--- src/rtl/tgl_dec_pkg.sv ---
// rtl/tgl_dec_pkg.sv - shared FSM encoding, default widths and helper width function
package tgl_dec_pkg;

  typedef enum logic [1:0] {
    ST_INIT = 2'd0,
    ST_FILL = 2'd1,
    ST_RUN  = 2'd2
  } tgl_state_e;

  localparam int PEND_W_DEF   = 3;
  localparam int CNT_W_DEF    = 8;
  localparam int FILT_CYC_DEF = 4;

  function automatic int clog2(input int v);
    int r;
    int x;
    r = 0;
    x = v - 1;
    while (x > 0) begin
      r = r + 1;
      x = x >> 1;
    end
    return r;
  endfunction

  // Glitch-filter counter must hold 0..FILT_CYC.
  function automatic int filt_cnt_w(input int filt_cyc);
    int w;
    w = clog2(filt_cyc + 1);
    return (w < 1) ? 1 : w;
  endfunction

endpackage

--- src/rtl/tgl_sync2.sv ---
// rtl/tgl_sync2.sv - two-flop synchroniser for the asynchronous toggle line
module tgl_sync2 (
  input  logic clk,
  input  logic rst_n,
  input  logic d,
  output logic q1,
  output logic q2
);

  always_ff @(posedge clk or negedge rst_n) begin
    if (!rst_n) begin
      q1 <= 1'b0;
      q2 <= 1'b0;
    end else begin
      q1 <= d;
      q2 <= q1;
    end
  end

endmodule

--- src/rtl/toggle_event_decoder.sv ---
// rtl/toggle_event_decoder.sv - toggle-line event decoder with pending counter and handshake
// Optional glitch filter on the synchronised level: TGL_GLITCH_FILTER_EN.
module toggle_event_decoder
  import tgl_dec_pkg::*;
#(
  parameter int PEND_W   = PEND_W_DEF,
  parameter int CNT_W    = CNT_W_DEF
`ifdef TGL_GLITCH_FILTER_EN
  ,
  parameter int FILT_CYC = FILT_CYC_DEF
`endif
) (
  input  logic              clk,
  input  logic              reset,
  input  logic              En,
  input  logic              tgl_in,
  output logic              evt_valid,
  input  logic              evt_ready,
  output logic [PEND_W-1:0] pend,
  output logic [CNT_W-1:0]  evt_count,
  output logic              ovf,
  input  logic              clr_ovf
);

  localparam logic [PEND_W-1:0] PEND_MAX = '1;

  tgl_state_e state;
  tgl_state_e state_nxt;
  logic       track;
  logic       run;

  logic sync1;
  logic sync2;
  logic lvl;
  logic prev;
  logic det;
  logic inc;
  logic dec;

  tgl_sync2 u_sync (
    .clk  (clk),
    .rst_n(reset),
    .d    (tgl_in),
    .q1   (sync1),
    .q2   (sync2)
  );

  always_ff @(posedge clk or negedge reset) begin
    if (!reset) state <= ST_INIT;
    else        state <= state_nxt;
  end

  always_comb begin
    state_nxt = state;
    case (state)
      ST_INIT: state_nxt = ST_FILL;
      ST_FILL: state_nxt = ST_RUN;
      ST_RUN:  state_nxt = ST_RUN;
      default: state_nxt = ST_INIT;
    endcase
  end

  always_comb begin
    track = 1'b1;
    run   = 1'b0;
    case (state)
      ST_RUN:  begin track = 1'b0; run = 1'b1; end
      default: begin track = 1'b1; run = 1'b0; end
    endcase
  end

  // While tracking, seed from sync1: it is the value sync2 presents on the first RUN cycle,
  // so a line already high at reset release is absorbed as the idle level.
`ifdef TGL_GLITCH_FILTER_EN
  localparam int FCW = filt_cnt_w(FILT_CYC);

  logic           flt;
  logic [FCW-1:0] fcnt;

  always_ff @(posedge clk or negedge reset) begin
    if (!reset) begin
      flt  <= 1'b0;
      fcnt <= '0;
    end else if (track) begin
      flt  <= sync1;
      fcnt <= '0;
    end else if (sync2 != flt) begin
      if (fcnt == FCW'(FILT_CYC - 1)) begin
        flt  <= sync2;
        fcnt <= '0;
      end else begin
        fcnt <= fcnt + 1'b1;
      end
    end else begin
      fcnt <= '0;
    end
  end

  assign lvl = flt;
`else
  assign lvl = sync2;
`endif

  always_ff @(posedge clk or negedge reset) begin
    if (!reset)     prev <= 1'b0;
    else if (track) prev <= sync1;
    else            prev <= lvl;
  end

  assign det       = run && En && (lvl != prev);
  assign evt_valid = (pend != '0);
  assign inc       = det;
  assign dec       = evt_valid && evt_ready;

  always_ff @(posedge clk or negedge reset) begin
    if (!reset) begin
      pend      <= '0;
      evt_count <= '0;
      ovf       <= 1'b0;
    end else begin
      if (inc && !dec) begin
        if (pend != PEND_MAX) pend <= pend + 1'b1;
      end else if (!inc && dec) begin
        pend <= pend - 1'b1;
      end

      if (inc) evt_count <= evt_count + 1'b1;

      // A drop in the same cycle as clr_ovf must stay visible.
      if (inc && !dec && (pend == PEND_MAX)) ovf <= 1'b1;
      else if (clr_ovf)                      ovf <= 1'b0;
    end
  end

endmodule

--- config.mk ---
export PLATFORM = ihp-sg13g2
export DESIGN_NAME = toggle_event_decoder
export DESIGN_NICKNAME = d
export VERILOG_FILES = /design/src/rtl/tgl_dec_pkg.sv /design/src/rtl/tgl_sync2.sv /design/src/rtl/toggle_event_decoder.sv
export SDC_FILE = /design/constraint.sdc
export NUM_CORES = 1
export LEC_CHECK = 0
export BUFFER_PORTS_ARGS = -buffer_cell sg13g2_buf_2
export CAP_MARGIN = 20
export CORE_MARGIN = 20
export CORE_UTILIZATION = 25
export DETAILED_ROUTE_END_ITERATION = 16
export SLEW_MARGIN = 20
export SYNTH_ARGS = -nofsm -noshare
export SYNTH_HDL_FRONTEND = slang
export SYNTH_SLANG_ARGS = --single-unit
export TNS_END_PERCENT = 10
--- constraint.sdc ---
create_clock -name clk -period 0.9 [get_ports clk]
set_input_delay 0.18 -clock clk [delete_from_list [all_inputs] [get_ports clk]]
set_output_delay 0.18 -clock clk [all_outputs]
set_load 0.02 [all_outputs]
# Word-level counts from Yosys, hierarchy flattened

Index checks and enable logic that the tools add are counted.

Input port bits: 6
Word-level logic and storage cells: 38
Bits in registers: 17
Output and inout port bits: 13

Add/sub/neg operators: 3
Multiplexer cells: 8
Reduce and logical (&&, ||, !) cells: 14
Equal/unequal tests: 6

Operators by type and width:

| cell                  | number |
|---|---|
| $mux W3               | 3 |
| $add A8 B1 Y8 const B | 1 |
| $logic_and A1 B1 Y1   | 6 |
| $mux W1               | 4 |
| $pmux W2 S2           | 1 |
| $reduce_bool A2 Y1    | 2 |
| $add A3 B1 Y3 const B | 1 |
| $eq A3 B3 Y1 const B  | 1 |
| $ne A3 B3 Y1 const B  | 1 |
| $reduce_bool A3 Y1    | 1 |
| $sub A3 B1 Y3 const B | 1 |
| $eq A2 B1 Y1 const B  | 1 |
| $eq A2 B2 Y1 const B  | 1 |
| $logic_not A1 Y1      | 2 |
| $logic_not A2 Y1      | 1 |
| $ne A2 B1 Y1 const B  | 1 |
| $reduce_and A2 Y1     | 1 |
| $reduce_or A2 Y1      | 1 |
| $ne A1 B1 Y1          | 1 |

# Longest topological paths before layout

Gate-level depths: netlist of run 1.

Depth in word-level cells: 8
Mapped depth: 4
Mapped depth without buffers: 4

# Cells and area by module

A second synthesis of run 1 with hierarchy kept.

Cells, all modules: 71
Area, all modules: 1397.1 um2

Modules (own cells, without submodules):

| module               | area an instance (um2) | cells an instance | sequential area each (um2) | times used |
|---|---|---|---|---|
| toggle_event_decoder | 1299.1                 | 69                | 734.8                      | 1 |
| tgl_sync2            | 98.0                   | 2                 | 98.0                       | 1 |

# Least setup slack after synthesis of run 1

OpenSTA, ideal clock, no wires.

Kind: reg2reg
Start point: reg state[1]
End point: reg evt_count[7]
Stages on the path, launching flop included: 5
Setup slack: -0.118 ns
Setup time: 0.124 ns
Data required time: 0.776 ns
Arrival: 0.894 ns
Path through: dfrbpq_1 nand3b_1 nor4_2 nand4_1 xnor2_1

Word-level cells in the longest chain between the ends: 4

RTL lines:

| item                             | line                        | source |
|---|---|---|
| from (decl)                      | toggle_event_decoder.sv:27  | `tgl_state_e state;` |
| from (signal assigned)           | toggle_event_decoder.sv:50  | `else state <= state_nxt;` |
| $eq A2 B2 Y1                     | toggle_event_decoder.sv:66  | `case (state)` |
| $mux W1                          | toggle_event_decoder.sv:66  |  |
| $logic_and A1 B1 Y1 (2 in a row) | toggle_event_decoder.sv:110 | `assign det = run && En && (lvl != prev);` |
| to (signal assigned)             | toggle_event_decoder.sv:127 | `if (inc) evt_count <= evt_count + 1'b1;` |
| to (decl)                        | toggle_event_decoder.sv:20  | `output logic [CNT_W-1:0] evt_count,` |

No other way between the ends.
A chain may end at the register's enable or synchronous reset.

# Final worst setup path of run 1

Start point: reg state[0]
End point: reg ovf

Word-level cells in the longest chain between the ends: 7

RTL lines:

| item                                                 | line                        | source |
|---|---|---|
| $eq A2 B2 Y1 *                                       | toggle_event_decoder.sv:66  |  |
| $mux W1 *                                            | toggle_event_decoder.sv:66  |  |
| $logic_and A1 B1 Y1 * (2 in a row)                   | toggle_event_decoder.sv:110 |  |
| $logic_and A1 B1 Y1 * (2 in a row)                   | toggle_event_decoder.sv:130 | `if (inc && !dec && (pend == PEND_MAX)) ovf <= 1'b1;` |
| $mux W1 / $reduce_bool A2 Y1 (equally long branches) | -                           |  |
| to (signal assigned)                                 | toggle_event_decoder.sv:119 | `ovf <= 1'b0;` |
| to (signal assigned)                                 | toggle_event_decoder.sv:130 |  |
| to (signal assigned)                                 | toggle_event_decoder.sv:131 | `else if (clr_ovf) ovf <= 1'b0;` |
| to (decl)                                            | toggle_event_decoder.sv:21  | `output logic ovf,` |

Mark *: on every way between the ends. The rest lies on a longest branch, timed or not.

==> results of run 1 <==
-- layout by cell type (no fill, tap or decap), types with 2 or more instances in the layout --
cell       n
xnor2_1    7
and2_1     2
nand2b_1   2
mux2_1     2
nand2_1    5
dfrbpq_2   2
a21oi_1    3
xor2_1     3
inv_1      6
nor2_1     2
nor2b_1    3
buf_2     22
buf_1      8
nand3_1    2
nand4_1    2
buf_4      5
a21o_1     2
o21ai_1    4
dfrbpq_1  15
-- metal layers --
metal	part of all wire [%]	up-vias	GRT usage, %
Metal5	0	-	0
Metal4	0.26	0	0
Metal3	39	2	3.805
Metal2	61	246	7.573
Metal1	-	317	-
-- how the worst max path moves through the flow --
| stage | end | slack, ns | cells past startpoint | start |
|---|---|---|---|---|
| finish | ovf$_DFFE_PN0P_ | -0.03 | 6 | state[0]$_DFF_PN0_ |
| global route | ovf$_DFFE_PN0P_ | -0.13 | 6 | state[0]$_DFF_PN0_ |
| CTS | ovf$_DFFE_PN0P_ | -0.05 | 6 | state[0]$_DFF_PN0_ |
| detailed placement | ovf$_DFFE_PN0P_ | -0.09 | 7 | En |
| global placement | ovf$_DFFE_PN0P_ | -0.06 | 7 | En |
| floorplan | evt_count[7]$_DFFE_PN0P_ | -0.08 | 4 | state[0]$_DFF_PN0_ |
-- logic make-up after synthesis --
group                  count (synthesis)  synth area share (%)
AO/OA/AOI/OAI                         10                 7.143
XOR/XNOR                              10                 10.58
buffers and inverters                  3                 1.190
flip-flops                            17                 60.71
multiplexers                           2                 2.646
AND/OR/NAND/NOR                       25                 17.72
-- power by group through the flow --
stage | logic, mW | clock network [mW] | registers [mW]
after floorplan | 0.220 | 0 | 1.44
after global placement | 0.563 | 0 | 1.34
after detailed placement | 0.572 | 0 | 1.35
after CTS | 0.578 | 0.394 | 1.34
after global routing | 0.627 | 0.430 | 1.35
final | 0.568 | 0.385 | 1.34
-- registers in the layout, indices dropped and copies added (netlist names) --
signal	count
pend	3
ovf	1
u_sync.q2	1
state	2
evt_count	8
u_sync.q1	1
prev	1
-- what timing repair did --
item | 4_1_cts | 5_1_grt
setup buffers | 0 | 1
pin swaps | 3 | 2
gates resized for setup | 3 | 2
setup endpoints to repair | 8 | 12
-- worst register-to-register path: stages, from the launching register on --
cell and delay (ns):
dfrbpq_2 0.18, nand3b_1 0.13, buf_2 0.12, nor2_2 0.09
buf_8 0.10, nand4_1 0.11, o21ai_1 0.06
-- per-stage QoR --
stage                     instances   TNS, ns
after floorplan                  67   -0.1422
after global placement           97   -0.2575
after detailed placement         97   -0.5182
after CTS                       105   -0.1036
after global routing            106   -0.8727
final                           106  -0.04464
-- area by class of cell --
type	count	area, um2	share of cell area [%]
sequential	17	836.4	47.67
multi-input combinational	47	531.6	30.30
timing repair buffer	31	281.2	16.03
clock buffer	5	72.58	4.137
clock inverter	3	16.33	0.9307
inverter	3	16.33	0.9307
==> flow_summary.ini, run 1 <==
[setup_path]
cp_slowest_cell = dfrbpq_2
startpoint_type = register
worst_ep_arrival_time_ns = 0.99
slowest_delay_ns = 0.18
cp_data_required_time_ns = 0.96
critPathKind = register to register
path_buf_inv = 2
crit_chain = nand3b_1 -> buf_2 -> nor2_2 -> buf_8 -> nand4_1 -> o21ai_1
r2r_cells = 6
end_kind = register
timing.rr.start = state[0]$_DFF_PN0_
cp_top_family = simple AND/OR/NAND/NOR gates
r2r-end = ovf$_DFFE_PN0P_
worstPathMaxFanout = 6
r2r_slack_ns = -0.03

[timing]
drv_fanout = 0
fin_crit_ns = 0.9322
finalSetupViolations = 4
rsz0062_at_grt = true
skew_ns = 0.001949
fin_ws_ns = -0.03218
maxSlewViolCount = 0
hold_violations = 0
fin_crit_sh_pct = 103.6
slew_headroom_pct = 92.57
timing.hold.ws_ns = 0.08127
fmax_mhz = 1073
tightestPinTransition_ns = 0.1862

[hold_path]
hold_path.startpoint = tgl_in
hold_path_end = u_sync.q1$_DFF_PN0_
holdPathStages = 1
worstHoldPathType = primary input to register

[drt]
drt_pass1_iterations = 4
avgRoutedWirePerCell_um = 21.92
drc = 0
vias_per_cell = 5.330
num_vias = 565
dr_wl_metal3_um = 900
wirelength_um = 2323
dr_wl_metal4_um = 6
drtIter0Drc = 23
ant_nets = 0
wl_metal2_um = 1417

[clock_network]
cts_buffers = 5
clk_pin_slew_ns = 0.04
clk_latency_ns = 0.18
cts_root_buf = buf_4
h-tree-depth = 2
cts.sinks = 17
cts_hold_buf = 0
cts_tree = built
clk_path_buf_depth = 2

[pwr]
intPower_mw = 1.714
peakVddDrop_mv = 6.635
clockPowerShare_pct = 16.8
combPwrFrac_pct = 24.8
power_density_nw_per_um2 = 1305
seq_power_share_pct = 58.4
p_leak_nw = 208.6
power_switching_mw = 0.5745
finalPower_mw = 2.289
switching_share_pct = 25.10

[global_routing]
grt_pass1_wl_um = 3636
grt_pass1_vias = 567
antenna_found_initial = 0
grt_max_degree = 9
grt.total_usage_pct = 2.723
overflow = 0

[run_status]
violations = negative setup slack
outcome = finished with violations

[cells_and_area]
layout-drive-gt1-share_pct = 32.08
areaGrowthSynthToFinish_pct = 27.91
fin_util_pct = 35.11
post-route-cell-area_um2 = 1755
diodes = 0
fillers = 338
nets = 111

[job]
cap_violations = 0

[yosys]
synth_seq_cells = 17
synth_top_area_share_pct = 60.71
ys.flop_type = dfrbpq_1
ys_types = 21
synth_commonest_cells = dfrbpq_1, xnor2_1, nand2_1
ys_top_cells_by_area = dfrbpq_1, xnor2_1, nand2_1
syn_nets = 73
synth_top_cell_by_area = dfrbpq_1
yosys_warnings = 1
avgSynthCellArea_um2 = 20.47
synth_most_common_cell = dfrbpq_1
seq_area_frac_synth_pct = 60.71
synthCells = 67
synthesis.area_um2 = 1372

[floorplan]
ios = 19
die_w_um = 114.1
chipHeight_um = 114.1
initial_core_util_pct = 27.45
rows = 18
core_um2 = 4997
dieArea_um2 = 13010
n_tap_cell = 0

[placed_design]
pre_cts_slack_ns = -0.09314
port-buffer-count = 18
hpwl_um = 1879
place.gp.congestion = 0.4659
place_area_um2 = 1644
(Power assumes the default switching activity.)
==> run 2, diff against run 1 <==
PLACE_DENSITY = 0.51   (was unset)
==> run 2 against run 1 <==
  * Sequential power hardly changed
  * Routed wire length grew 0.60%
  * Utilization rose by 0.51 points
  * Cell count up 3.8%
  * The flow still finishes with violations (negative setup slack)
  * Largest cell class unchanged
  * Via count increased by 0.88%
==> flow_summary.ini, run 2 (synthesis results as in run 1) <==
[run_status]
outcome = finished with violations
violations = negative setup slack

[pwr]
power_density_nw_per_um2 = 1305
p_leak_nw = 207.5
peakVddDrop_mv = 9.156
finalPower_mw = 2.323

[cells_and_area]
largest_reg_flops = 8
nets = 115
fin_util_pct = 35.62
stdcell_count = 110
areaGrowthSynthToFinish_pct = 29.76
layout-drive-gt1-share_pct = 33.64
largest_registers = evt_count x8, pend x3, state x2
layout_common_cells = buf_2, dfrbpq_1, buf_1
diodes = 0
layout_commonest_cell = buf_2
regMostFlops = evt_count

[drt]
dr_wl_metal4_um = 5
dr_wl_metal3_um = 1028
wl_metal2_um = 1304
drtIter0Drc = 25
wirelength_um = 2337
vias_per_cell = 5.182
drc = 0
drt_pass1_iterations = 4
num_vias = 570
ant_nets = 0
avgRoutedWirePerCell_um = 21.25

[global_routing]
grt_max_degree = 9
grt_pass1_vias = 603
overflow = 0
grt.total_usage_pct = 2.821
grt_pass1_wl_um = 3715
antenna_found_initial = 0

[clock_network]
cts.sinks = 17
cts_tree = built
cts_root_buf = buf_4
cts_buffers = 5
clk_pin_slew_ns = 0.04
h-tree-depth = 2
cts_hold_buf = 0
clk_path_buf_depth = 2
clk_latency_ns = 0.18

[setup_path]
cp_slowest_cell = dfrbpq_2
r2r_slack_ns = -0.06
cp_top_family = simple AND/OR/NAND/NOR gates
cp_data_required_time_ns = 0.97
startpoint_type = register
slowest_delay_ns = 0.18
path_buf_inv = 2
critPathKind = register to register
end_kind = register
crit_chain = nand3b_1 -> buf_1 -> nor4_2 -> buf_2 -> nand2_1 -> xnor2_1
worstPathMaxFanout = 3
worst_ep_arrival_time_ns = 1.03

[floorplan]
die_w_um = 114.1
core_um2 = 4997
rows = 18
chipHeight_um = 114.1
dieArea_um2 = 13010
n_tap_cell = 0
ios = 19
initial_core_util_pct = 27.45

[timing]
fin_ws_ns = -0.06370
slew_headroom_pct = 93.07
fin_crit_sh_pct = 107.1
drv_fanout = 0
fin_crit_ns = 0.9637
tightestPinTransition_ns = 0.1738
maxSlewViolCount = 0
skew_ns = 0.002950
finalSetupViolations = 5
hold_violations = 0
rsz0062_at_grt = true
fmax_mhz = 1038

[placed_design]
place.gp.congestion = 0.4712
port-buffer-count = 18
dp.cells = 101
hpwl_um = 1855

[job]
cap_violations = 0

[hold_path]
worstHoldPathType = primary input to register
run 2: layout make-up:
| cell class | instances | area (um2) |
|---|---|---|
| Timing Repair Buffer | 35 | 297.6 |
| Multi-Input combinational cell | 47 | 540.7 |
| Clock buffer | 5 | 72.58 |
| Clock inverter | 3 | 16.33 |
| Inverter | 3 | 16.33 |
| Sequential cell | 17 | 836.4 |
| Fill cell | 337 | 3217 |
run 2: per-stage QoR:
| stage | setup slack [ns] | hold slack, ns | cell area (um2) | TNS [ns] |
|---|---|---|---|---|
| 6_report | -0.06370 | 0.07928 | 1780 | -0.1504 |
| 4_1_cts | -0.07287 | 0.07130 | 1760 | -0.2928 |
| 5_1_grt | -0.1491 | 0.06729 | 1780 | -1.013 |
| 3_5_place_dp | -0.1126 | 0.2033 | 1660 | -0.6537 |
| 2_1_floorplan | -0.08156 | 0.1931 | 1375 | -0.1422 |
| 3_3_place_gp | -0.1021 | 0.1969 | 1660 | -0.5160 |
run 2: where the power goes:
| group | switching [mW] | internal (mW) |
|---|---|---|
| registers | 0.0917 | 1.24 |
| clock network | 0.182 | 0.214 |
| logic | 0.324 | 0.268 |
| total | 0.598 | 1.73 |
run 2: path summary, 6_finish.rpt:
| path | cells past startpoint | end | startpoint |
|---|---|---|---|
| max in group asynchronous | 2 | evt_count[1]$_DFFE_PN0P_ | reset |
| hold reg to reg | 0 | u_sync.q2$_DFF_PN0_ | u_sync.q1$_DFF_PN0_ |
| setup reg to reg | 6 | evt_count[4]$_DFFE_PN0P_ | state[0]$_DFF_PN0_ |
| hold / removal | 1 | u_sync.q1$_DFF_PN0_ | tgl_in |
| setup / recovery | 6 | evt_count[4]$_DFFE_PN0P_ | state[0]$_DFF_PN0_ |
| min in group asynchronous | 1 | state[0]$_DFF_PN0_ | reset |
run 2: what timing repair did:
item / in CTS / in global routing
resized for setup: 4 / 3
pin swaps: 3 / 3
hold endpoints to repair: 0 / 0
endpoints found under the setup margin: 9 / 11
setup buffers: 0 / 1
run 2: layer usage:
| metal | up-vias | GRT usage, % | part of all wire (%) |
|---|---|---|---|
| Metal5 | - | 0 | 0 |
| Metal4 | 0 | 0 | 0.21 |
| Metal3 | 2 | 4.600 | 44 |
| Metal2 | 237 | 6.971 | 56 |
| Metal1 | 331 | - | - |
==> run 3, diff against run 2 <==
BUFFER_PORTS_ARGS = -buffer_cell sg13g2_buf_1   (was -buffer_cell sg13g2_buf_2)
CORE_MARGIN = unset   (was 20)
==> run 3 against run 2 <==
  * The flow still finishes with violations (negative setup slack)
  * First-iteration DRC count grew 84%
  * Maximum frequency shrank 2.6%
  * Die area shrank 8.6%
  * Count of clock-buffer cells in the layout is the same
  * Clock power is essentially flat
  * Worst hold slack lost 0.0057 ns
  * Final area grew 1.2%
  * Non-clock buffer count grew 7
  * Critical path type unchanged
  * Critical endpoint is now pend[1]$_DFFE_PN0P_
  * Largest cell class unchanged
  * Largest power group unchanged
==> flow_summary.ini, run 3 (synthesis results as in run 1) <==
[run_status]
outcome = finished with violations
violations = negative setup slack

[cells_and_area]
stdcell_count = 117
largest_reg_flops = 8
nets = 122
fin_util_pct = 34.16
regMostFlops = evt_count
fillers = 361
diodes = 0
largest_registers = evt_count x8, pend x3, state x2
areaGrowthSynthToFinish_pct = 31.35
layout_common_cells = buf_1, dfrbpq_1, xnor2_1
layout-drive-gt1-share_pct = 17.09
layout_commonest_cell = buf_1

[timing]
fin_crit_ns = 0.9891
fin_crit_sh_pct = 109.9
fmax_mhz = 1011
maxSlewViolCount = 0
rsz0062_at_grt = true
fin_ws_ns = -0.08908
slew_headroom_pct = 91.29
drv_fanout = 0
timing.hold.ws_ns = 0.07354
finalSetupViolations = 9
tightestPinTransition_ns = 0.2184
hold_violations = 0
skew_ns = 0.004479

[global_routing]
grt.total_usage_pct = 3.295
grt_max_degree = 9
antenna_found_initial = 0
overflow = 0
grt_pass1_wl_um = 4240
grt_pass1_vias = 674

[hold_path]
worstHoldPathType = primary input to register

[placed_design]
hpwl_um = 1820
place.gp.congestion = 0.4599
pre_cts_slack_ns = -0.1102
dp.cells = 102
port-buffer-count = 18

[drt]
dr_wl_metal4_um = 17
drc = 0
avgRoutedWirePerCell_um = 20.77
drt_pass1_iterations = 2
dr_wl_metal3_um = 1077
num_vias = 608
wirelength_um = 2430
drtIter0Drc = 46
vias_per_cell = 5.197
wl_metal2_um = 1334
ant_nets = 0

[pwr]
p_leak_nw = 222.0
power_density_nw_per_um2 = 1273
peakVddDrop_mv = 6.627

[clock_network]
clk_latency_ns = 0.19
clk_pin_slew_ns = 0.04
cts_hold_buf = 0
h-tree-depth = 2
cts_tree = built
cts.sinks = 17
cts_root_buf = buf_4
clk_path_buf_depth = 2
cts_buffers = 5

[floorplan]
dieArea_um2 = 11900
die_w_um = 109.1
ios = 19
initial_core_util_pct = 26.01
chipHeight_um = 109.1
core_um2 = 5274
n_tap_cell = 0
rows = 19

[setup_path]
startpoint_type = register
critPathKind = register to register
cp_data_required_time_ns = 0.96
end_kind = register
worstPathMaxFanout = 4
worst_ep_arrival_time_ns = 1.05

[job]
cap_violations = 0
run 3: cell count changes in the layout (fill, tap and decap cells not counted), sizes merged:
cell	delta
buf	+7
run 3: area by class of cell:
cell class | count | area (um2) | share of cell area (%)
sequential | 17 | 838.3 | 46.53
timing repair buffer | 42 | 315.7 | 17.52
inverter | 3 | 16.33 | 0.9063
clock inverter | 3 | 16.33 | 0.9063
clock buffer | 5 | 72.58 | 4.028
multi-input combinational | 47 | 542.5 | 30.11
run 3: final timing paths:
| check | slack (ns) | cells after the start | endpoint | from |
|---|---|---|---|---|
| worst max register to register | -0.09 | 6 | pend[1]$_DFFE_PN0P_ | u_sync.q2$_DFF_PN0_ |
| worst max-delay path | -0.09 | 6 | pend[1]$_DFFE_PN0P_ | u_sync.q2$_DFF_PN0_ |
| worst min register to register | 0.21 | 0 | u_sync.q2$_DFF_PN0_ | u_sync.q1$_DFF_PN0_ |
| worst min-delay path | 0.07 | 1 | u_sync.q1$_DFF_PN0_ | tgl_in |
| min in group asynchronous | 0.18 | 1 | u_sync.q2$_DFF_PN0_ | reset |
| max in group asynchronous | 0.43 | 2 | evt_count[7]$_DFFE_PN0P_ | reset |
run 3: worst max-delay path, stage by stage (launching register included):
cell and delay [ns]:
dfrbpq_1 0.18, xnor2_1 0.12, buf_1 0.13, nor2_2 0.10, buf_1 0.10, mux2_1 0.18, a21oi_2 0.06
run 3: through the flow:
stage / power [mW] / TNS (ns) / cell area (um2)
finish: 2.293 / -0.3659 / 1802
floorplan: 1.657 / -0.1422 / 1375
detailed placement: 1.891 / -0.6077 / 1635
global placement: 1.877 / -0.4598 / 1635
CTS: 2.303 / -0.2729 / 1755
global route: 2.429 / -1.272 / 1802
run 3: what timing repair did:
| action | 4_1_cts | 5_1_grt |
|---|---|---|
| setup buffers | 3 | 4 |
| gates resized for setup | 3 | 5 |
| pin swaps | 5 | 5 |
| endpoints found under the setup margin | 8 | 14 |
run 3: routing by layer:
layer / vias up / part of all wire (%) / global-route usage (%)
Metal1: 342 / - / -
Metal2: 259 / 55 / 7.958
Metal3: 7 / 44 / 5.526
Metal4: 0 / 0.70 / 0
Metal5: - / 0 / 0
run 3: report_power, final:
part           internal (mW)  switching [mW]
sequential              1.24          0.0904
clock                  0.214           0.179
combinational          0.237           0.328
total                   1.70           0.598
